This run uses the IHP SG13G2 PDK with a modified .lib file. The gates' delay, capacitance and power values were changed, so the results differ from those of the original IHP SG13G2. The other PDK files (.lef, .gds, wire RC) are unchanged.

File: config.mk
export PLATFORM = ihp-sg13g2
export DESIGN_NAME = serial_paralelo_comalign_rx
export DESIGN_NICKNAME = d
export VERILOG_FILES = /design/src/rtl/rx_phy_pkg.sv /design/src/rtl/shift_in_reg8.sv /design/src/rtl/serial_paralelo_comalign_rx.sv
export SDC_FILE = /design/constraint.sdc
export NUM_CORES = 1
export LEC_CHECK = 0
export BUFFER_PORTS_ARGS = -buffer_cell sg13g2_buf_2
export CAP_MARGIN = 15
export CORE_MARGIN = 20
export CORE_UTILIZATION = 32
export CTS_BUF_LIST = sg13g2_buf_4 sg13g2_buf_8 sg13g2_buf_16
export CTS_CLUSTER_DIAMETER = 40
export DETAILED_ROUTE_END_ITERATION = 7
export LIB_FILES = /design/modified/sg13g2_stdcell_typ_1p20V_25C.lib
export SYNTH_ARGS = -nofsm -noshare
export SYNTH_HDL_FRONTEND = slang
export SYNTH_SLANG_ARGS = --single-unit
File: constraint.sdc
create_clock -name clk_32f -period 1.6 [get_ports clk_32f]
set_input_delay 0.16 -clock clk_32f [delete_from_list [all_inputs] [get_ports clk_32f]]
set_output_delay 0.16 -clock clk_32f [all_outputs]
set_load 0.005 [all_outputs]
File: src/rtl/rx_phy_pkg.sv
// rx_phy_pkg: shared constants and alignment state encoding for the rx serial-to-parallel path.
package rx_phy_pkg;
    localparam int BYTE_W = 8;
    localparam logic [BYTE_W-1:0] COM_CHAR = 8'hBC;
    typedef enum logic [1:0] {SEARCH = 2'd0, COUNT = 2'd1, LOCKED = 2'd2} state_t;
endpackage

File: src/rtl/shift_in_reg8.sv
// shift_in_reg8: 8-bit MSB-first serial shift register exposing the next-cycle contents.
module shift_in_reg8
    import rx_phy_pkg::*;
(
    input  logic              clk,
    input  logic              rst,
    input  logic              d,
    output logic [BYTE_W-1:0] shreg_n
);
    logic [BYTE_W-1:0] shreg;
    assign shreg_n = {shreg[BYTE_W-2:0], d};
    always_ff @(posedge clk or posedge rst) begin
        if (rst) shreg <= '0;
        else     shreg <= shreg_n;
    end
endmodule

File: src/rtl/serial_paralelo_comalign_rx.sv
// serial_paralelo_comalign_rx: serial-to-parallel rx with COM byte alignment and lock.
// Define RX_LOSS_DET_EN to drop lock after MAX_RUN consecutive non-COM bytes.
module serial_paralelo_comalign_rx
    import rx_phy_pkg::*;
#(
    parameter logic [BYTE_W-1:0] COM = COM_CHAR,
    parameter int COM_COUNT = 4
`ifdef RX_LOSS_DET_EN
    ,
    parameter int MAX_RUN = 32
`endif
) (
    input  logic              clk_32f,
    input  logic              reset,
    input  logic              data_in,
    output logic [BYTE_W-1:0] data_out,
    output logic              valid_out,
    output logic              active
);
    localparam logic [3:0] CC = 4'(COM_COUNT);
    state_t state, state_n;
    logic [BYTE_W-1:0] shreg_n, data_n;
    logic [2:0] bit_cnt, bit_cnt_n;
    logic [3:0] com_cnt, com_cnt_n;
    logic valid_n, active_n, bnd, is_com;
`ifdef RX_LOSS_DET_EN
    localparam logic [7:0] MR = 8'(MAX_RUN);
    logic [7:0] run_cnt, run_n;
`endif
    shift_in_reg8 u_shift (
        .clk     (clk_32f),
        .rst     (reset),
        .d       (data_in),
        .shreg_n (shreg_n)
    );
    assign bnd    = bit_cnt == 3'd7;
    assign is_com = shreg_n == COM;
    always_comb begin
        state_n   = state;
        bit_cnt_n = bit_cnt + 3'd1;
        com_cnt_n = com_cnt;
        data_n    = data_out;
        valid_n   = valid_out;
`ifdef RX_LOSS_DET_EN
        run_n     = run_cnt;
`endif
        case (state)
            SEARCH: if (is_com) begin
                // restart the byte clock so the matched COM ends exactly on a boundary
                bit_cnt_n = 3'd0;
                com_cnt_n = 4'd1;
                state_n   = (COM_COUNT == 1) ? LOCKED : COUNT;
            end
            COUNT: if (bnd) begin
                com_cnt_n = is_com ? com_cnt + 4'd1 : 4'd0;
                state_n   = !is_com ? SEARCH : (com_cnt_n == CC) ? LOCKED : COUNT;
            end
            LOCKED: if (bnd) begin
                data_n  = shreg_n;
                valid_n = !is_com;
`ifdef RX_LOSS_DET_EN
                run_n = is_com ? 8'd0 : run_cnt + 8'd1;
                if (!is_com && run_n == MR) begin
                    state_n   = SEARCH;
                    valid_n   = 1'b0;
                    com_cnt_n = 4'd0;
                    run_n     = 8'd0;
                end
`endif
            end
            default: state_n = SEARCH;
        endcase
        active_n = state_n == LOCKED;
    end
    always_ff @(posedge clk_32f or posedge reset) begin
        if (reset) begin
            state     <= SEARCH;
            bit_cnt   <= 3'd0;
            com_cnt   <= 4'd0;
            data_out  <= '0;
            valid_out <= 1'b0;
            active    <= 1'b0;
`ifdef RX_LOSS_DET_EN
            run_cnt   <= 8'd0;
`endif
        end else begin
            state     <= state_n;
            bit_cnt   <= bit_cnt_n;
            com_cnt   <= com_cnt_n;
            data_out  <= data_n;
            valid_out <= valid_n;
            active    <= active_n;
`ifdef RX_LOSS_DET_EN
            run_cnt   <= run_n;
`endif
        end
    end
endmodule

File: ihp-sg13g2_excerpts/config.mk
# Excerpt of ihp-sg13g2/config.mk
# A value set with ?= is a default, which the design's own settings replace.
export DONT_USE_CELLS += \
sg13g2_lgcp_1 \
sg13g2_sighold \
sg13g2_slgcp_1 \
sg13g2_dfrbp_2
export IO_PLACER_V ?= Metal2
export IO_PLACER_H ?= Metal3
export CORE_MARGIN ?= 17.5
export PLACE_DENSITY ?= 0.65
export MIN_ROUTING_LAYER    ?= Metal2
export MAX_ROUTING_LAYER    ?= Metal5
File: ihp-sg13g2_excerpts/tech.lef
# Excerpt of ihp-sg13g2/lef/sg13g2_tech.lef
LAYER Metal2
  TYPE ROUTING ;
  DIRECTION VERTICAL ;
  PITCH 0.48 ;
  WIDTH 0.20 ;
END Metal2
LAYER Metal3
  TYPE ROUTING ;
  DIRECTION HORIZONTAL ;
  PITCH 0.42 ;
  WIDTH 0.20 ;
END Metal3
LAYER Metal4
  TYPE ROUTING ;
  DIRECTION VERTICAL ;
  PITCH 0.48 ;
  WIDTH 0.20 ;
END Metal4
LAYER Metal5
  TYPE ROUTING ;
  DIRECTION HORIZONTAL ;
  PITCH 0.42 ;
  WIDTH 0.20 ;
END Metal5
# Excerpt of ihp-sg13g2/lef/sg13g2_stdcell.lef
SITE CoreSite
  CLASS CORE ;
  SIZE 0.48 BY 3.78 ;
END CoreSite
File: ihp-sg13g2_excerpts/setRC.tcl
# Excerpt of ihp-sg13g2/setRC.tcl
# Resistance in kohm and capacitance in pF, per um of wire. Final timing uses extracted values instead.
set_layer_rc -layer Metal2 -resistance 2.53519E-03 -capacitance 1.69121E-04
set_layer_rc -layer Metal3 -resistance 1.54329E-03 -capacitance 1.82832E-04
set_layer_rc -layer Metal4 -resistance 6.31424E-04 -capacitance 1.66454E-04
set_layer_rc -layer Metal5 -resistance 6.84051E-04 -capacitance 8.57431E-05
set_wire_rc -signal -resistance 2.07259E-03 -capacitance 1.73072E-04
set_wire_rc -clock -resistance 2.48603E-03 -capacitance 1.44812E-04
File: ihp-sg13g2_excerpts/modified/cells.lib
/* Modified .lib (not the original IHP SG13G2 values) */
/* Excerpt of the modified library that the flow read. It holds, for a selection of cell families,
   the type with the most instances after synthesis of the first run. It also covers part of the
   worst setup path after synthesis of the first run. Delay tables are given for some arcs of that
   path, cut to the rows and columns near its slews and loads. Where several tables fit an arc's
   edges, the slowest sets its delay; tables that set no delay on this path are left out. Further
   tables are examples, with their first few index points only. Everything else is left out. */
/* /design/modified/sg13g2_stdcell_typ_1p20V_25C.lib (modified) */
library (sg13g2_stdcell_typ_1p20V_25C) {
  delay_model : table_lookup;
  capacitive_load_unit (1,pf);
  leakage_power_unit : "1pW";
  time_unit : "1ns";
  voltage_unit : "1V";
  nom_voltage : 1.2;
  power_lut_template (POWER_7x7ds1) {
    variable_1 : input_transition_time;
    variable_2 : total_output_net_capacitance;
  }
  lu_table_template (TIMING_DELAY_7x7ds1) {
    variable_1 : input_net_transition;
    variable_2 : total_output_net_capacitance;
  }
  power_lut_template (passive_POWER_7x1ds1) {
    variable_1 : input_transition_time;
  }
  cell (sg13g2_a22oi_1) {
    area : 10.8486;
    cell_leakage_power : 112.481;
    pin (Y) {
      direction : "output";
      function : "!((A1*A2)+(B1*B2))";
      timing () {
        related_pin : "A2";
        timing_sense : negative_unate;
        timing_type : combinational;
        when : "(A1 * B1)";
        cell_fall (TIMING_DELAY_7x7ds1) {
          index_1 ("0.0966, 0.174, 0.3294");
          index_2 ("0.001, 0.0234, 0.039");
          values ( \
            "0.0785711, 0.180684, 0.24529", \
            "0.0991092, 0.213344, 0.280313", \
            "0.128457, 0.267354, 0.341973" \
          );
        }
      }
    }
    pin (A1) {
      direction : "input";
      capacitance : 0.00338293;
      rise_capacitance : 0.00335782;
      fall_capacitance : 0.00340805;
    }
    pin (A2) {
      direction : "input";
      capacitance : 0.0033743;
      rise_capacitance : 0.0034303;
      fall_capacitance : 0.00331832;
    }
    pin (B1) {
      direction : "input";
      capacitance : 0.00331128;
      rise_capacitance : 0.0034608;
      fall_capacitance : 0.00316176;
    }
    pin (B2) {
      direction : "input";
      capacitance : 0.00328678;
      rise_capacitance : 0.00335588;
      fall_capacitance : 0.00321768;
    }
  }
  cell (sg13g2_and2_1) {
    area : 9.072;
    cell_leakage_power : 108.712;
    pin (X) {
      direction : "output";
      function : "(A*B)";
      timing () {
        related_pin : "A";
        timing_sense : positive_unate;
        timing_type : combinational;
        cell_rise (TIMING_DELAY_7x7ds1) {
          index_1 ("0.0186, 0.0966");
          index_2 ("0.001, 0.0234");
          values ( \
            "0.0835348, 0.170203", \
            "0.124094, 0.211989" \
          );
        }
      }
    }
    pin (A) {
      direction : "input";
      capacitance : 0.00185607;
      rise_capacitance : 0.00185739;
      fall_capacitance : 0.00185474;
    }
    pin (B) {
      direction : "input";
      capacitance : 0.00185137;
      rise_capacitance : 0.00189033;
      fall_capacitance : 0.0018124;
    }
  }
  cell (sg13g2_buf_4) {
    area : 14.5152;
    cell_leakage_power : 286.751;
    pin (X) {
      direction : "output";
      function : "A";
      timing () {
        related_pin : "A";
        timing_sense : positive_unate;
        timing_type : combinational;
        cell_fall (TIMING_DELAY_7x7ds1) {
          index_1 ("0.0186, 0.0966, 0.174, 0.3294");
          index_2 ("0.001, 0.0936");
          values ( \
            "0.110527, 0.224163", \
            "0.176726, 0.292147", \
            "0.220409, 0.339523", \
            "0.28257, 0.410258" \
          );
        }
      }
    }
    pin (A) {
      direction : "input";
      capacitance : 0.00355406;
      rise_capacitance : 0.00370483;
      fall_capacitance : 0.00340331;
    }
  }
  cell (sg13g2_dfrbpq_1) {
    area : 48.9888;
    cell_leakage_power : 342.046;
    pin (Q) {
      direction : "output";
      function : "IQ";
      timing () {
        related_pin : "CLK";
        timing_sense : non_unate;
        timing_type : rising_edge;
        cell_rise (TIMING_DELAY_7x7ds1) {
          index_1 ("0.0186, 0.0966");
          index_2 ("0.001, 0.0234, 0.039");
          values ( \
            "0.165691, 0.234849, 0.280764", \
            "0.205516, 0.275284, 0.321322" \
          );
        }
      }
    }
    pin (CLK) {
      direction : "input";
      capacitance : 0.00204956;
      rise_capacitance : 0.00219732;
      fall_capacitance : 0.00187718;
      internal_power () {
        rise_power (passive_POWER_7x1ds1) {
          index_1 ("0.0186, 0.0966");
          values ( \
            "0.0106049, 0.0102341" \
          );
        }
      }
    }
    pin (D) {
      direction : "input";
      capacitance : 0.00105052;
      rise_capacitance : 0.00104305;
      fall_capacitance : 0.00105799;
    }
    pin (RESET_B) {
      direction : "input";
      capacitance : 0.00376413;
      rise_capacitance : 0.00377148;
      fall_capacitance : 0.003758;
    }
    ff (IQ,IQN) {
      clear : "RESET_B'";
      clocked_on : "CLK";
      next_state : "D";
    }
  }
  cell (sg13g2_inv_1) {
    area : 5.4432;
    cell_leakage_power : 47.8824;
    pin (Y) {
      direction : "output";
      function : "!(A)";
      timing () {
        related_pin : "A";
        timing_sense : negative_unate;
        timing_type : combinational;
        cell_rise (TIMING_DELAY_7x7ds1) {
          index_1 ("0.0186, 0.0966");
          index_2 ("0.001, 0.0234");
          values ( \
            "0.0312583, 0.129043", \
            "0.0605468, 0.193616" \
          );
        }
      }
    }
    pin (A) {
      direction : "input";
      capacitance : 0.00229396;
      rise_capacitance : 0.00233536;
      fall_capacitance : 0.00225257;
    }
  }
  cell (sg13g2_mux2_1) {
    area : 18.144;
    cell_leakage_power : 169.974;
    pin (X) {
      direction : "output";
      function : "(!S*A0)+(S*A1)";
      timing () {
        related_pin : "A0";
        timing_sense : positive_unate;
        timing_type : combinational;
        cell_rise (TIMING_DELAY_7x7ds1) {
          index_1 ("0.0186, 0.0966, 0.174");
          index_2 ("0.001, 0.0234, 0.039");
          values ( \
            "0.0863164, 0.163473, 0.211971", \
            "0.125117, 0.202637, 0.251241", \
            "0.151521, 0.230016, 0.278776" \
          );
        }
      }
      internal_power () {
        related_pin : "S";
        rise_power (POWER_7x7ds1) {
          index_1 ("0.0186, 0.0966, 0.174");
          index_2 ("0.001, 0.0234, 0.039");
          values ( \
            "0.00835063, 0.00870078, 0.00872608", \
            "0.0082666, 0.00859899, 0.00865272", \
            "0.00823789, 0.00850515, 0.00856182" \
          );
        }
      }
    }
    pin (A0) {
      direction : "input";
      capacitance : 0.00294738;
      rise_capacitance : 0.00299239;
      fall_capacitance : 0.00290236;
    }
    pin (A1) {
      direction : "input";
      capacitance : 0.00305769;
      rise_capacitance : 0.00310251;
      fall_capacitance : 0.00301286;
    }
    pin (S) {
      direction : "input";
      capacitance : 0.00535333;
      rise_capacitance : 0.00540239;
      fall_capacitance : 0.00530427;
    }
  }
  cell (sg13g2_nand2_1) {
    area : 7.2576;
    cell_leakage_power : 44.6851;
    pin (Y) {
      direction : "output";
      function : "!(A*B)";
    }
    pin (A) {
      direction : "input";
      capacitance : 0.00207787;
      rise_capacitance : 0.0021079;
      fall_capacitance : 0.00204784;
    }
    pin (B) {
      direction : "input";
      capacitance : 0.00214425;
      rise_capacitance : 0.00222914;
      fall_capacitance : 0.00205934;
    }
  }
  cell (sg13g2_nand4_1) {
    area : 10.8864;
    pin (Y) {
      direction : "output";
      function : "!(A*B*C*D)";
      timing () {
        related_pin : "D";
        timing_sense : negative_unate;
        timing_type : combinational;
        cell_fall (TIMING_DELAY_7x7ds1) {
          index_1 ("0.0186, 0.0966, 0.174");
          index_2 ("0.001, 0.0234");
          values ( \
            "0.119457, 0.375682", \
            "0.156663, 0.417578", \
            "0.18216, 0.451348" \
          );
        }
      }
    }
    pin (A) {
      direction : "input";
      capacitance : 0.00206714;
      rise_capacitance : 0.00208978;
      fall_capacitance : 0.0020445;
    }
    pin (B) {
      direction : "input";
      capacitance : 0.00216744;
      rise_capacitance : 0.00223703;
      fall_capacitance : 0.00209786;
    }
    pin (C) {
      direction : "input";
      capacitance : 0.00218093;
      rise_capacitance : 0.00225966;
      fall_capacitance : 0.0021022;
    }
    pin (D) {
      direction : "input";
      capacitance : 0.00215952;
      rise_capacitance : 0.00224731;
      fall_capacitance : 0.00207174;
    }
  }
  cell (sg13g2_nor2_1) {
    area : 7.2576;
    cell_leakage_power : 73.8019;
    pin (Y) {
      direction : "output";
      function : "!(A+B)";
      internal_power () {
        related_pin : "B";
        rise_power (POWER_7x7ds1) {
          index_1 ("0.0186, 0.0966, 0.174");
          index_2 ("0.001, 0.0234");
          values ( \
            "0.00191086, 0.00226826", \
            "0.0018395, 0.00205158", \
            "0.00197131, 0.00203266" \
          );
        }
      }
    }
    pin (A) {
      direction : "input";
      capacitance : 0.00231092;
      rise_capacitance : 0.00228926;
      fall_capacitance : 0.00233258;
    }
    pin (B) {
      direction : "input";
      capacitance : 0.00221849;
      rise_capacitance : 0.00227451;
      fall_capacitance : 0.00216246;
    }
  }
  cell (sg13g2_nor2b_1) {
    area : 9.072;
    pin (Y) {
      direction : "output";
      function : "!(A+!B_N)";
      timing () {
        related_pin : "B_N";
        timing_sense : positive_unate;
        timing_type : combinational;
        cell_rise (TIMING_DELAY_7x7ds1) {
          index_1 ("0.0186, 0.0966");
          index_2 ("0.001, 0.0234, 0.039");
          values ( \
            "0.0826742, 0.233679, 0.336943", \
            "0.121243, 0.272533, 0.376114" \
          );
        }
      }
    }
    pin (A) {
      direction : "input";
      capacitance : 0.00222184;
      rise_capacitance : 0.00227801;
      fall_capacitance : 0.00216568;
    }
    pin (B_N) {
      direction : "input";
      capacitance : 0.00172211;
      rise_capacitance : 0.00174506;
      fall_capacitance : 0.00169916;
    }
  }
  cell (sg13g2_o21ai_1) {
    area : 9.072;
    cell_leakage_power : 102.578;
    pin (Y) {
      direction : "output";
      function : "!((A1+A2)*B1)";
      timing () {
        related_pin : "A2";
        timing_sense : negative_unate;
        timing_type : combinational;
        cell_rise (TIMING_DELAY_7x7ds1) {
          index_1 ("0.0186, 0.0966");
          index_2 ("0.001, 0.0234, 0.039");
          values ( \
            "0.0953286, 0.352673, 0.52769", \
            "0.143273, 0.410747, 0.586337" \
          );
        }
      }
    }
    pin (A1) {
      direction : "input";
      capacitance : 0.00289953;
      rise_capacitance : 0.00297919;
      fall_capacitance : 0.00281987;
    }
    pin (A2) {
      direction : "input";
      capacitance : 0.00287292;
      rise_capacitance : 0.00303368;
      fall_capacitance : 0.00271215;
    }
    pin (B1) {
      direction : "input";
      capacitance : 0.00276028;
      rise_capacitance : 0.00283767;
      fall_capacitance : 0.00268289;
    }
  }
  cell (sg13g2_or2_2) {
    area : 10.8864;
    cell_leakage_power : 102.553;
    pin (X) {
      direction : "output";
      function : "(A+B)";
      timing () {
        related_pin : "A";
        timing_sense : positive_unate;
        timing_type : combinational;
        cell_rise (TIMING_DELAY_7x7ds1) {
          index_1 ("0.0186, 0.0966, 0.174");
          index_2 ("0.001, 0.0468, 0.078");
          values ( \
            "0.0692405, 0.143714, 0.189115", \
            "0.112447, 0.18772, 0.233102", \
            "0.141962, 0.219464, 0.264772" \
          );
        }
      }
    }
    pin (A) {
      direction : "input";
      capacitance : 0.0027017;
      rise_capacitance : 0.00268881;
      fall_capacitance : 0.0027146;
    }
    pin (B) {
      direction : "input";
      capacitance : 0.00251199;
      rise_capacitance : 0.00256963;
      fall_capacitance : 0.00245434;
    }
  }
  cell (sg13g2_xnor2_1) {
    area : 14.5152;
    cell_leakage_power : 183.081;
    pin (Y) {
      direction : "output";
      function : "!(A^B)";
      timing () {
        related_pin : "A";
        timing_sense : non_unate;
        timing_type : combinational;
        cell_rise (TIMING_DELAY_7x7ds1) {
          index_1 ("0.0186, 0.0966");
          index_2 ("0.001, 0.0234, 0.039");
          values ( \
            "0.0543961, 0.186415, 0.276347", \
            "0.0819378, 0.218583, 0.308879" \
          );
        }
      }
    }
    pin (A) {
      direction : "input";
      capacitance : 0.00410391;
      rise_capacitance : 0.00412814;
      fall_capacitance : 0.00407968;
    }
    pin (B) {
      direction : "input";
      capacitance : 0.00371447;
      rise_capacitance : 0.00373002;
      fall_capacitance : 0.00369892;
    }
  }
}
(results with the modified .lib)
[Word-level counts from Yosys, hierarchy flattened]
Index checks and enable logic that the tools add are counted.
Operators by class
  divide/modulo/power cells: 0
  $lt $le $gt $ge: 0
  reduce and logical (&&, ||, !) cells: 5
  muxes and demuxes: 11
  add/subtract/negate cells: 2
  multiply operators: 0
  shift operators: 0
  bitwise gates (word level): 0
  equal/unequal tests: 8
Operators with widths (number)
  4-bit two-way mux: 3
  8-bit == test (second input constant): 1
  2-bit two-way mux: 4
  4-bit case mux with 2 select lines: 1
  3-bit two-way mux: 2
  2-bit case mux with 3 select lines: 1
  4-bit by 1-bit adder with 4-bit output (second input constant): 1
  2-bit == test (second input constant): 2
  4-bit by 3-bit == test with 1-bit output (second input constant): 1
  2-bit != test (second input constant): 2
  3-bit by 1-bit adder with 3-bit output (second input constant): 1
  3-bit == test (second input constant): 1
  3-bit AND reduction: 1
  2-bit by 1-bit == test with 1-bit output (second input constant): 1
  2-bit zero test: 1
  2-bit AND reduction: 1
  2-bit nonzero test: 1
  1-bit zero test: 1
Storage, ports and cells
  output and inout bits: 10
  bits of input ports: 3
  memories: 0
  memory bits (writable): 0
  latch bits: 0
  register bits: 26
  ROM bits: 0
  word-level logic and storage cells: 33

[Longest topological paths before layout]
Gate-level depths: netlist of the first run.
  depth after elaboration: 8
  depth in mapped cells: 6
  gate-level depth less buffers: 5

[Hierarchy]
A second synthesis of the first run with hierarchy kept.
Unflattened totals
  cell total of the unflattened synthesis: 91
  area, all modules: 1921.3 um^2
Modules (own cells, without submodules)
  serial_paralelo_comalign_rx: times used 1, seq. area each 881.8 um^2, area an instance 1563.9 um^2, cells each 82
  shift_in_reg8: times used 1, seq. area each 342.9 um^2, area an instance 357.4 um^2, cells each 9

[Least setup slack after synthesis of the first run]
OpenSTA, ideal clock, no wires.
  path type: reg-to-reg
  start: reg u_shift.shreg[4]
  end: reg com_cnt[2]
  setup slack: 0.432 ns
  arrival time: 1.022 ns
  path buffers: 1
  library setup time: 0.147 ns
  clock period less this slack: 1.168 ns
  cell stages (with the launch flop): 7
  required time: 1.453 ns
  path through: dfrbpq_1 nor2b_1 nand4_1 buf_4 o21ai_1 a22oi_1 o21ai_1
On the way
  longest elaborated chain between the ends: 4
  elaborated cells between the ends (all ways): 6
  those cells by class: eq/ne (2); mux (3); reduce/logical (1)
RTL lines
  from (decl): RTL line shift_in_reg8.sv:10  | logic [BYTE_W-1:0] shreg;
  from (signal assigned): RTL line shift_in_reg8.sv:14  | else shreg <= shreg_n;
  8-bit == test *: RTL line serial_paralelo_comalign_rx.sv:37  | assign is_com = shreg_n == COM;
  4-bit two-way mux: RTL line serial_paralelo_comalign_rx.sv:55  | com_cnt_n = is_com ? com_cnt + 4'd1 : 4'd0;
  4-bit two-way mux: RTL line serial_paralelo_comalign_rx.sv:54  | COUNT: if (bnd) begin
  4-bit case mux with 2 select lines: RTL line serial_paralelo_comalign_rx.sv:47  | case (state)
  to (signal assigned): RTL line serial_paralelo_comalign_rx.sv:89  | com_cnt <= com_cnt_n;
  to (decl): RTL line serial_paralelo_comalign_rx.sv:24  | logic [3:0] com_cnt, com_cnt_n;
Mark *: on every way between the ends. The rest lies on a longest branch, timed or not. The select of a mux whose other input is x is not followed.
A chain may end at the register's enable or synchronous reset.

[Worst setup path after layout of the first run]
  start: reg u_shift.shreg[4]
  end: reg com_cnt[3]
The elaborated chain is that of the path after synthesis.

[Use of the excerpt's cells after synthesis of the first run]
Instances and area
  dfrbpq_1: number 25, total area 1224.7 um^2
  nor2_1: number 9, total area 65.3 um^2
  mux2_1: number 7, total area 127.0 um^2
  o21ai_1: number 7, total area 63.5 um^2
  nand2_1: number 6, total area 43.5 um^2
  inv_1: number 5, total area 27.2 um^2
  a22oi_1: number 4, total area 43.4 um^2
  and2_1: number 3, total area 27.2 um^2
  nor2b_1: number 3, total area 27.2 um^2
  buf_4: number 1, total area 14.5 um^2
  xnor2_1: number 1, total area 14.5 um^2
  nand4_1: number 1, total area 10.9 um^2
  or2_2: number 1, total area 10.9 um^2
  other types (12): number 15, total area 168.7 um^2
  total: number 88, total area 1868.7 um^2

[Cell delays on the worst setup path before layout of the first run]
OpenSTA, ideal clock, no wires.
Start of the path
  path type: reg-to-reg
  clock arrival at the launching flip-flop: 0.0000 ns
Arc by arc
  dfrbpq_1: pins CLK->Q, edges rise->rise, input slew 0.0000 ns, fanout 3, output load 0.0059 pF, arc delay 0.1712 ns, arrival at the output 0.1712 ns
  nor2b_1: pins B_N->Y, edges rise->rise, input slew 0.0380 ns, fanout 1, output load 0.0022 pF, arc delay 0.1007 ns, arrival at the output 0.2719 ns
  nand4_1: pins D->Y, edges rise->fall, input slew 0.0463 ns, fanout 1, output load 0.0034 pF, arc delay 0.1603 ns, arrival at the output 0.4322 ns
  buf_4: pins A->X, edges fall->fall, input slew 0.1132 ns, fanout 7, output load 0.0202 pF, arc delay 0.2102 ns, arrival at the output 0.6424 ns
  o21ai_1: pins A1->Y, edges fall->rise, input slew 0.0593 ns, fanout 1, output load 0.0034 pF, arc delay 0.1613 ns, arrival at the output 0.8037 ns
  a22oi_1: pins A2->Y, edges rise->fall, input slew 0.1200 ns, fanout 1, output load 0.0027 pF, arc delay 0.0929 ns, arrival at the output 0.8966 ns
  o21ai_1: pins A2->Y, edges fall->rise, input slew 0.0661 ns, fanout 1, output load 0.0010 pF, arc delay 0.1250 ns, arrival at the output 1.0216 ns
At the end point
  arrival time: 1.0216 ns
  required time: 1.4533 ns
  setup slack: 0.4318 ns

(results with the modified .lib)
==> impl_metrics.csv, run 1 <==
group,metric,value,unit
drt,wl_per_cell,22.83,um
clock_network,ctsLongestPathBuffers,2,
sta,drv_fanout,0,
drt,wirelength,2.626,mm
floorplanning,fp-row-count,19,
placement,dp_hpwl,2.027,mm
clock_network,cts_buffers,5,
yosys,yosysTopAreaCell,"dfrbpq_1",
clock_network,htreeDepth,2,
floorplanning,die_w,116.4,um
sta,setup_viol_count_final,0,
power_and_ir_drop,max-vdd-ir-drop,0.0009551,V
clock_network,clk_latency,0.36,ns
power_and_ir_drop,clkPwrFrac,0.202,
floorplanning,fp.dieH,116.4,um
clock_network,cts_num_sinks,25,
yosys,synth_nets,91,
sta,tightest_slew,0.3034,ns
drt,vias,663,
setup_path,cp_common_cell,"nand3_1",
setup_path,crit_type,"reg -> reg",
yosys,yosysTopAreaCellShare,0.6554,
final_layout,antennaDiodeCount,0,
yosys,ys_seq_elements,25,
sta,finClkSkew,0.01293,ns
setup_path,crit_fanout,4,
power_and_ir_drop,power_frac_seq,0.774,
status,status,"finished clean",
final_layout,syn2layout_area_growth,14.47,%
power_and_ir_drop,intPower,911.3,uW
sta,hold_viol_final,0,
power_and_ir_drop,comb_power_share,0.024,
yosys,syn_inst,88,
final_layout,num-fill-cells,329,
setup_path,cp.arrival,1.71,ns
yosys,synth_cell_types,25,
setup_path,required,1.83,ns
final_layout,post-route-util,0.3927,
setup_path,cp-end-kind,"flop",
sta,relSlewSlack,0.8790,
drt,drtPass1Iterations,4,
clock_network,path_clk_slew,0.07,ns
placement,gp_congestion,0.5067,
drt,vias_per_cell,5.765,
setup_path,cp_cell_sequence,"nor2b_1, nand4_1, buf_2, nor3_2, nand3_1, nand3_1",
power_and_ir_drop,finalPower,1.041,mW
final_layout,multi_input_area,586.1,um2
floorplanning,start_util,0.3431,
worst_hold_path,holdCritPathClass,"in -> reg",
sta,timing.hold.ws,0.08094,ns
power_and_ir_drop,sw_frac_of_total,0.1244,
global_route,overflow,0,
drt,postRouteAntennaNets,0,
floorplanning,taps,0,
setup_path,max_stage_delay,0.29,ns
power_and_ir_drop,p_switching,129.5,uW
final_layout,drive_gt1_frac,0.2087,
final_layout,ff_latch_area,1228,um2
floorplanning,die-area,13550,um2
floorplanning,fp.coreArea,5447,um2
yosys,syn_area,1869,um2
global_route,grt_pass1_vias,716,
drt,route.detailed.drc,0,
sta,period_needed,1.475,ns
placement,port_buffers,12,
drt,drtIter0Drc,33,
yosys,synth_area_leaders,"dfrbpq_1 66%, mux2_1 6.8%, nor2_1 3.5%",
sta,finalCritPeriodShare,0.9221,
yosys,yosysWarnings,1,
global_route,antenna_found_initial,0,
global_route,grt_max_degree,9,
clock_network,cts_tree,"done",
global_route,grt_pass1_wl,4.507,mm
setup_path,start_kind,"flop",
run,max_cap_viol_count,0,
power_and_ir_drop,leakage,161.6,nW
yosys,synth.avg_cell_area,21.24,um2
sta,drv_slew,0,
setup_path,slowest_stage,"nand4_1",
yosys,ys_seq_area_frac,0.6554,
power_and_ir_drop,pwr_density_cell,486.6,nW/um2
global_route,grt_usage,0.03012,
sta,clock.fmax,0.6778,GHz
floorplanning,io_pins,13,
clock_network,clockRootBuffer,"buf_4",
final_layout,nNetsFinal,117,
-- cell families (layout without fill, tap and decap cells) --
| group | after synthesis | in the layout | share of synthesized area |
|---|---|---|---|
| simple gates | 32 | 32 | 0.1505 |
| flops | 25 | 25 | 0.6554 |
| compound gates | 13 | 13 | 0.06886 |
| mux | 8 | 8 | 0.07865 |
| buf+inv | 8 | 35 | 0.03107 |
| xor+xnor | 2 | 2 | 0.01554 |
-- layout make-up --
class,count,share of cell area
clock inverters,3,0.007634
flip-flops and latches,25,0.5742
multi-input cells,55,0.2740
clock buffers,5,0.03393
repair buffers,22,0.09754
inverters,5,0.01272
-- Yosys cell counts --
master    number
nand3_1        4
dfrbpq_1      25
nand3b_1       1
o21ai_1        7
nand4_1        1
and2_1         3
inv_1          5
mux2_2         1
or2_2          1
nor3_2         1
xnor2_1        1
nor2b_1        3
nand2b_1       1
nand2_1        6
a21o_1         1
xor2_1         1
buf_2          1
nor3_1         1
and3_1         1
buf_4          1
a22oi_1        4
a21oi_1        1
nor2_1         9
mux2_1         7
buf_1          1
-- layer usage --
layer,global-route usage,vias to the layer above,wire (um)
Metal3,0.04714,12,1160
Metal4,0,0,57
Metal5,0,-,0
Metal2,0.07700,280,1408
Metal1,-,371,-
-- final timing paths --
kind | end | slack [ns] | cells past startpoint | from
setup / recovery | com_cnt[3]$_DFFE_PP0P_ | 0.12 | 6 | u_shift.shreg[4]$_DFF_PP0_
hold reg to reg | u_shift.shreg[2]$_DFF_PP0_ | 0.23 | 0 | u_shift.shreg[1]$_DFF_PP0_
max in group asynchronous | u_shift.shreg[6]$_DFF_PP0_ | 0.90 | 3 | reset
hold / removal | data_out[0]$_DFFE_PP0P_ | 0.08 | 2 | data_in
min in group asynchronous | u_shift.shreg[2]$_DFF_PP0_ | 0.23 | 2 | reset
setup reg to reg | com_cnt[3]$_DFFE_PP0P_ | 0.12 | 6 | u_shift.shreg[4]$_DFF_PP0_
-- worst max-delay path: cells and delay by family (launching register included) --
kind                   cells  cell delay, ns
buffers and inverters      1            0.28
flip-flops                 1            0.22
AND/OR/NAND/NOR            5            0.84
-- power by group through the flow --
stage                     clock, mW  sequential, mW  combinational, mW
after floorplan                   0           0.818             0.0113
after global placement            0           0.820             0.0248
after detailed placement          0           0.820             0.0250
after CTS                     0.219           0.804             0.0262
after global routing          0.243           0.805             0.0288
final                         0.210           0.805             0.0253
-- layout by cell type (no fill, tap or decap), types with 2 or more instances in the layout --
cell type / instances
nand3_1: 4
nor2b_1: 3
dfrbpq_2: 2
inv_1: 8
nand2_1: 6
buf_1: 7
dfrbpq_1: 23
a22oi_1: 4
buf_2: 13
mux2_1: 7
and2_1: 3
nor2_1: 9
o21ai_1: 7
buf_4: 5
-- registers in the layout, indices dropped and copies added (netlist names) --
register       flops
state              1
u_shift.shreg      7
com_cnt            4
data_out           8
active             1
bit_cnt            3
valid_out          1
-- stage by stage --
stage / cell area (um2) / setup slack [ns] / TNS (ns) / cells
floorplan: 1869 / 0.4318 / 0 / 88
global placement: 2007 / 0.1357 / 0 / 103
detailed placement: 2007 / -0.007463 / -0.007463 / 103
CTS: 2112 / 0.02192 / 0 / 112
global route: 2139 / -0.007201 / -0.007201 / 115
finish: 2139 / 0.1246 / 0 / 115
-- repair_timing --
item / 4_1_cts / 5_1_grt
hold buffers: 1 / 0
setup endpoints to repair: 0 / 4
resized for setup: 0 / 3
setup buffers: 0 / 3
endpoints found under the hold margin: 1 / 0
No activity file was read; power rests on OpenSTA's default activity.
==> inputs of run 2 (changes only) <==
RECOVER_POWER = 100   (was not set)
(results with the modified .lib)
==> impl_metrics.csv, run 2 (same netlist as run 1, synthesis figures left out) <==
group,metric,value,unit
global_route,grt_pass1_vias,716,
run,max_cap_viol_count,0,
sta,relSlewSlack,0.8790,
drt,wl_per_cell,22.74,um
sta,tightest_slew,0.3033,ns
sta,period_needed,1.475,ns
setup_path,cp-end-kind,"flop",
sta,finClkSkew,0.01280,ns
final_layout,largest_reg_flops,8,
final_layout,largest-register,"data_out",
placement,port_buffers,12,
sta,clock.fmax,0.6782,GHz
drt,route.detailed.drc,0,
drt,metal4WireLength,57,um
floorplanning,die_w,116.4,um
drt,drtPass1Iterations,4,
drt,drtIter0Drc,35,
global_route,grt_pass1_wl,4.507,mm
placement,gp_congestion,0.5067,
floorplanning,start_util,0.3431,
sta,drv_slew,0,
final_layout,post-route-util,0.3901,
power_and_ir_drop,sw_frac_of_total,0.1244,
final_layout,instances_no_fill,115,
drt,vias_per_cell,5.739,
power_and_ir_drop,finalPower,1.040,mW
placement,pre_cts_ws,-0.007463,ns
power_and_ir_drop,p_switching,129.4,uW
drt,wirelength,2.615,mm
global_route,overflow,0,
clock_network,ctsLongestPathBuffers,2,
final_layout,reg.largest.list,"data_out: 8 flops, u_shift.shreg: 7 flops, com_cnt: 4 flops",
sta,setup_viol_count_final,0,
power_and_ir_drop,pwr_density_cell,489.4,nW/um2
clock_network,cts_tree,"done",
sta,finalCritPeriodShare,0.9216,
setup_path,required,1.83,ns
clock_network,clockRootBuffer,"buf_4",
final_layout,final_cell_mix,"23 x dfrbpq_1, 15 x buf_1, 9 x nor2_1",
power_and_ir_drop,intPower,910.3,uW
setup_path,cp.arrival,1.71,ns
setup_path,start_kind,"flop",
final_layout,drive_gt1_frac,0.1391,
placement,dp_hpwl,2.027,mm
sta,timing.hold.ws,0.09268,ns
power_and_ir_drop,power_frac_seq,0.774,
sta,setup_ws,0.1254,ns
floorplanning,die-area,13550,um2
floorplanning,io_pins,13,
final_layout,antennaDiodeCount,0,
placement,dp.cells,103,
final_layout,syn2layout_area_growth,13.69,%
drt,vias,660,
power_and_ir_drop,comb_power_share,0.023,
placement,dpl_cell_area,2007,um2
final_layout,layout_commonest_cell,"dfrbpq_1",
status,status,"finished clean",
drt,dr_wl_metal3,1.155,mm
floorplanning,fp-row-count,19,
global_route,antenna_found_initial,0,
sta,drv_fanout,0,
final_layout,stdcell_area,2125,um2
floorplanning,fp.dieH,116.4,um
clock_network,cts_num_sinks,25,
sta,fin_setup_tns,0,ns
floorplanning,taps,0,
floorplanning,fp.coreArea,5447,um2
setup_path,crit_fanout,4,
power_and_ir_drop,max-vdd-ir-drop,0.0009551,V
global_route,grt_usage,0.03012,
power_and_ir_drop,clkPwrFrac,0.202,
power_and_ir_drop,leakage,162.3,nW
global_route,grt_max_degree,9,
sta,hold_viol_final,0,
drt,wirelength_metal2,1.401,mm
worst_hold_path,holdCritPathClass,"in -> reg",
clock_network,path_clk_slew,0.07,ns
sta,grt_setup_unrepaired,"no",
clock_network,cts_buffers,5,
clock_network,htreeDepth,2,
clock_network,clk_latency,0.36,ns
drt,postRouteAntennaNets,0,
final_layout,nNetsFinal,117,
setup_path,crit_type,"reg -> reg",
[run 2: cell count changes in the layout (fill, tap and decap cells not counted)]
cell / change
buf_1: +8
buf_2: -8
[run 2: what timing repair did]
action,CTS,global route
hold buffers,1,0
gates resized for setup,0,3
setup buffers,0,3
endpoints found under the hold margin,1,0
endpoints found under the setup margin,0,4
[run 2: cell type report]
cell class              instances  area [um2]
inverters                       5       27.22
clock buffers                   5       72.58
fillers                       329        3322
multi-input cells              55       586.1
repair buffers                 22       194.1
flip-flops and latches         25        1228
clock inverters                 3       16.33
[run 2: path summary, 6_finish.rpt]
path / cells past startpoint / slack, ns / to / start
min in group asynchronous: 2 / 0.24 / u_shift.shreg[2]$_DFF_PP0_ / reset
min: 2 / 0.09 / data_out[0]$_DFFE_PP0P_ / data_in
max: 7 / 0.13 / com_cnt[3]$_DFFE_PP0P_ / u_shift.shreg[4]$_DFF_PP0_
min reg2reg: 0 / 0.23 / u_shift.shreg[2]$_DFF_PP0_ / u_shift.shreg[1]$_DFF_PP0_
max reg2reg: 7 / 0.13 / com_cnt[3]$_DFFE_PP0P_ / u_shift.shreg[4]$_DFF_PP0_
max in group asynchronous: 3 / 0.90 / u_shift.shreg[6]$_DFF_PP0_ / reset
[run 2: per-layer routing]
metal / part of all wire / GRT usage / vias up
Metal4: 0.022 / 0 / 0
Metal2: 0.54 / 0.07700 / 278
Metal3: 0.44 / 0.04714 / 12
Metal1: - / - / 370
Metal5: 0 / 0 / -
[run 2: power by group through the flow]
stage | sequential (mW) | clock, mW | combinational (mW)
CTS | 0.804 | 0.219 | 0.0262
global placement | 0.820 | 0 | 0.0248
floorplan | 0.818 | 0 | 0.0113
finish | 0.805 | 0.210 | 0.0243
global route | 0.805 | 0.243 | 0.0277
detailed placement | 0.820 | 0 | 0.0250
[run 2: worst max-delay path, stage by stage (launching register included)]
cell and delay [ns]:
dfrbpq_1 0.22, nor2b_1 0.11, nand4_1 0.29, buf_1 0.27, buf_1 0.16, a21o_1 0.13, nand2_1 0.06, nand3_1 0.10
==> inputs of run 3 (changes only) <==
CORE_ASPECT_RATIO = 1.5   (was not set)
clock period = 1.47 ns   (was 1.6 ns; I/O delays follow)
(results with the modified .lib)
==> impl_metrics.csv, run 3 (same netlist as run 1, synthesis figures left out) <==
group,metric,value,unit
final_layout,final_cell_mix,"25 x dfrbpq_1, 15 x buf_1, 8 x inv_1, 8 x nor2_1",
setup_path,start_kind,"flop",
drt,wl_per_cell,24.25,um
floorplanning,io_pins,13,
final_layout,syn2layout_area_growth,12.43,%
setup_path,crit_type,"reg -> reg",
setup_path,r2r-start,"u_shift.shreg[4]$_DFF_PP0_",
sta,fin_setup_tns,0,ns
sta,tightest_slew,0.3339,ns
drt,vias,699,
drt,route.detailed.drc,0,
setup_path,rrSetupSlack,0.12,ns
final_layout,num-fill-cells,347,
clock_network,cts_buffers,5,
power_and_ir_drop,pwr_density_cell,540.9,nW/um2
power_and_ir_drop,finalPower,1.136,mW
sta,period_needed,1.346,ns
placement,dpl_cell_area,1999,um2
setup_path,endpoint,"com_cnt[1]$_DFFE_PP0P_",
final_layout,instances_no_fill,114,
drt,drtIter0Drc,23,
clock_network,cts_tree,"done",
clock_network,ctsLongestPathBuffers,2,
setup_path,required,1.70,ns
clock_network,clockRootBuffer,"buf_4",
floorplanning,fp.coreArea,5617,um2
global_route,overflow,0,
placement,gp_congestion,0.4575,
sta,finClkSkew,0.004049,ns
sta,drv_slew,0,
setup_path,cp-end-kind,"flop",
power_and_ir_drop,leakage,169.8,nW
final_layout,stdcell_area,2101,um2
drt,wirelength,2.765,mm
sta,drv_fanout,0,
placement,port_buffers,12,
drt,postRouteAntennaNets,0,
setup_path,cp_common_cell,"o21ai_1",
final_layout,largest_reg_flops,8,
setup_path,max_stage_delay,0.24,ns
sta,finalCritPeriodShare,0.9157,
run,max_cap_viol_count,0,
status,status,"finished clean",
global_route,grt_pass1_wl,4.341,mm
global_route,grt_max_degree,9,
setup_path,r2r_cells,6,
floorplanning,start_util,0.3327,
sta,clock.fmax,0.7429,GHz
sta,relSlewSlack,0.8668,
sta,setup_viol_count_final,0,
final_layout,largest-register,"data_out",
final_layout,layout_commonest_cell,"dfrbpq_1",
clock_network,clk_latency,0.37,ns
clock_network,htreeDepth,2,
global_route,grt_usage,0.03037,
setup_path,cp.arrival,1.58,ns
floorplanning,die-area,13680,um2
power_and_ir_drop,max-vdd-ir-drop,0.002422,V
setup_path,slowest_stage,"buf_2",
drt,drtPass1Iterations,4,
final_layout,post-route-util,0.3740,
global_route,antenna_found_initial,0,
setup_path,startpoint,"u_shift.shreg[4]$_DFF_PP0_",
final_layout,drive_gt1_frac,0.1228,
placement,dp_hpwl,2.042,mm
floorplanning,die_w,102.4,um
sta,hold_viol_final,0,
setup_path,critical_path_buf_inv_count,1,
drt,vias_per_cell,6.132,
setup_path,worst_r2r_endpoint,"com_cnt[1]$_DFFE_PP0P_",
clock_network,path_clk_slew,0.08,ns
setup_path,crit_fanout,6,
floorplanning,taps,0,
clock_network,cts_num_sinks,25,
setup_path,cp_num_cells,6,
floorplanning,fp-row-count,24,
setup_path,cp_top_family,"compound AO/OA/AOI/OAI gates",
placement,dp.cells,104,
floorplanning,fp.dieH,133.6,um
setup_path,cp_cell_sequence,"nor2b_1, nand4_1, buf_2, o21ai_1, a22oi_1, o21ai_1",
final_layout,antennaDiodeCount,0,
worst_hold_path,holdCritPathClass,"in -> reg",
global_route,grt_pass1_vias,708,
final_layout,reg.largest.list,"data_out: 8 flops, u_shift.shreg: 7 flops, com_cnt: 4 flops",
final_layout,nNetsFinal,116,
==> run 3: cell types whose count changed in the layout (fill, tap and decap cells not counted) <==
| cell | change |
|---|---|
| nor2_2 | +1 |
| nor2_1 | -1 |
| buf_8 | -1 |
| dfrbpq_1 | +2 |
| dfrbpq_2 | -2 |
==> run 3: per-layer routing <==
layer   up-vias  global-route usage  routed length, um
Metal1      372                   -                  -
Metal2      305             0.08267               1570
Metal3       22             0.04435               1105
Metal4        0                   0                 89
Metal5        -                   0                  0
==> run 3: what timing repair did <==
item	in CTS	in global routing
cloned	0	0
hold buffers	1	0
resized for setup	0	1
endpoints found under the setup margin	2	8
hold endpoints to repair	1	0
pin swaps	1	1
setup buffers	0	1
==> run 3: how the worst min path moves through the flow <==
stage / startpoint / endpoint / slack [ns] / depth (start not counted)
6_report: data_in / data_out[0]$_DFFE_PP0P_ / 0.05 / 2
5_1_grt: data_in / data_out[0]$_DFFE_PP0P_ / 0.04 / 2
4_1_cts: data_in / data_out[0]$_DFFE_PP0P_ / 0.04 / 2
3_5_place_dp: u_shift.shreg[5]$_DFF_PP0_ / u_shift.shreg[6]$_DFF_PP0_ / 0.22 / 0
3_3_place_gp: u_shift.shreg[1]$_DFF_PP0_ / u_shift.shreg[2]$_DFF_PP0_ / 0.22 / 0
2_1_floorplan: data_in / u_shift.shreg[0]$_DFF_PP0_ / 0.18 / 0
==> run 3: layout make-up <==
type | instances | area [um2] | share of cell area
Clock inverter | 3 | 16.33 | 0.007772
Sequential cell | 25 | 1225 | 0.5829
Multi-Input combinational cell | 55 | 589.7 | 0.2807
Inverter | 5 | 27.22 | 0.01295
Timing Repair Buffer | 21 | 170.6 | 0.08117
Clock buffer | 5 | 72.58 | 0.03454
==> run 3: where the power goes <==
group | internal, mW | switching [mW]
sequential | 0.868 | 0.00662
combinational | 0.0131 | 0.0134
clock | 0.107 | 0.128
total | 0.989 | 0.148
==> run 3: through the flow <==
stage               setup WS, ns  hold slack [ns]
floorplan                 0.3018           0.1812
global placement         0.03920           0.2225
detailed placement      0.001995           0.2204
CTS                     0.008440          0.03849
global route           -0.006011          0.03930
finish                    0.1240          0.05049
==> run 3: worst reg2reg max path, stage delays in order, from the launching register on <==
cell and delay (ns):
dfrbpq_1 0.23, nor2b_1 0.12, nand4_1 0.17, buf_2 0.24, o21ai_1 0.20, a22oi_1 0.11
o21ai_1 0.14
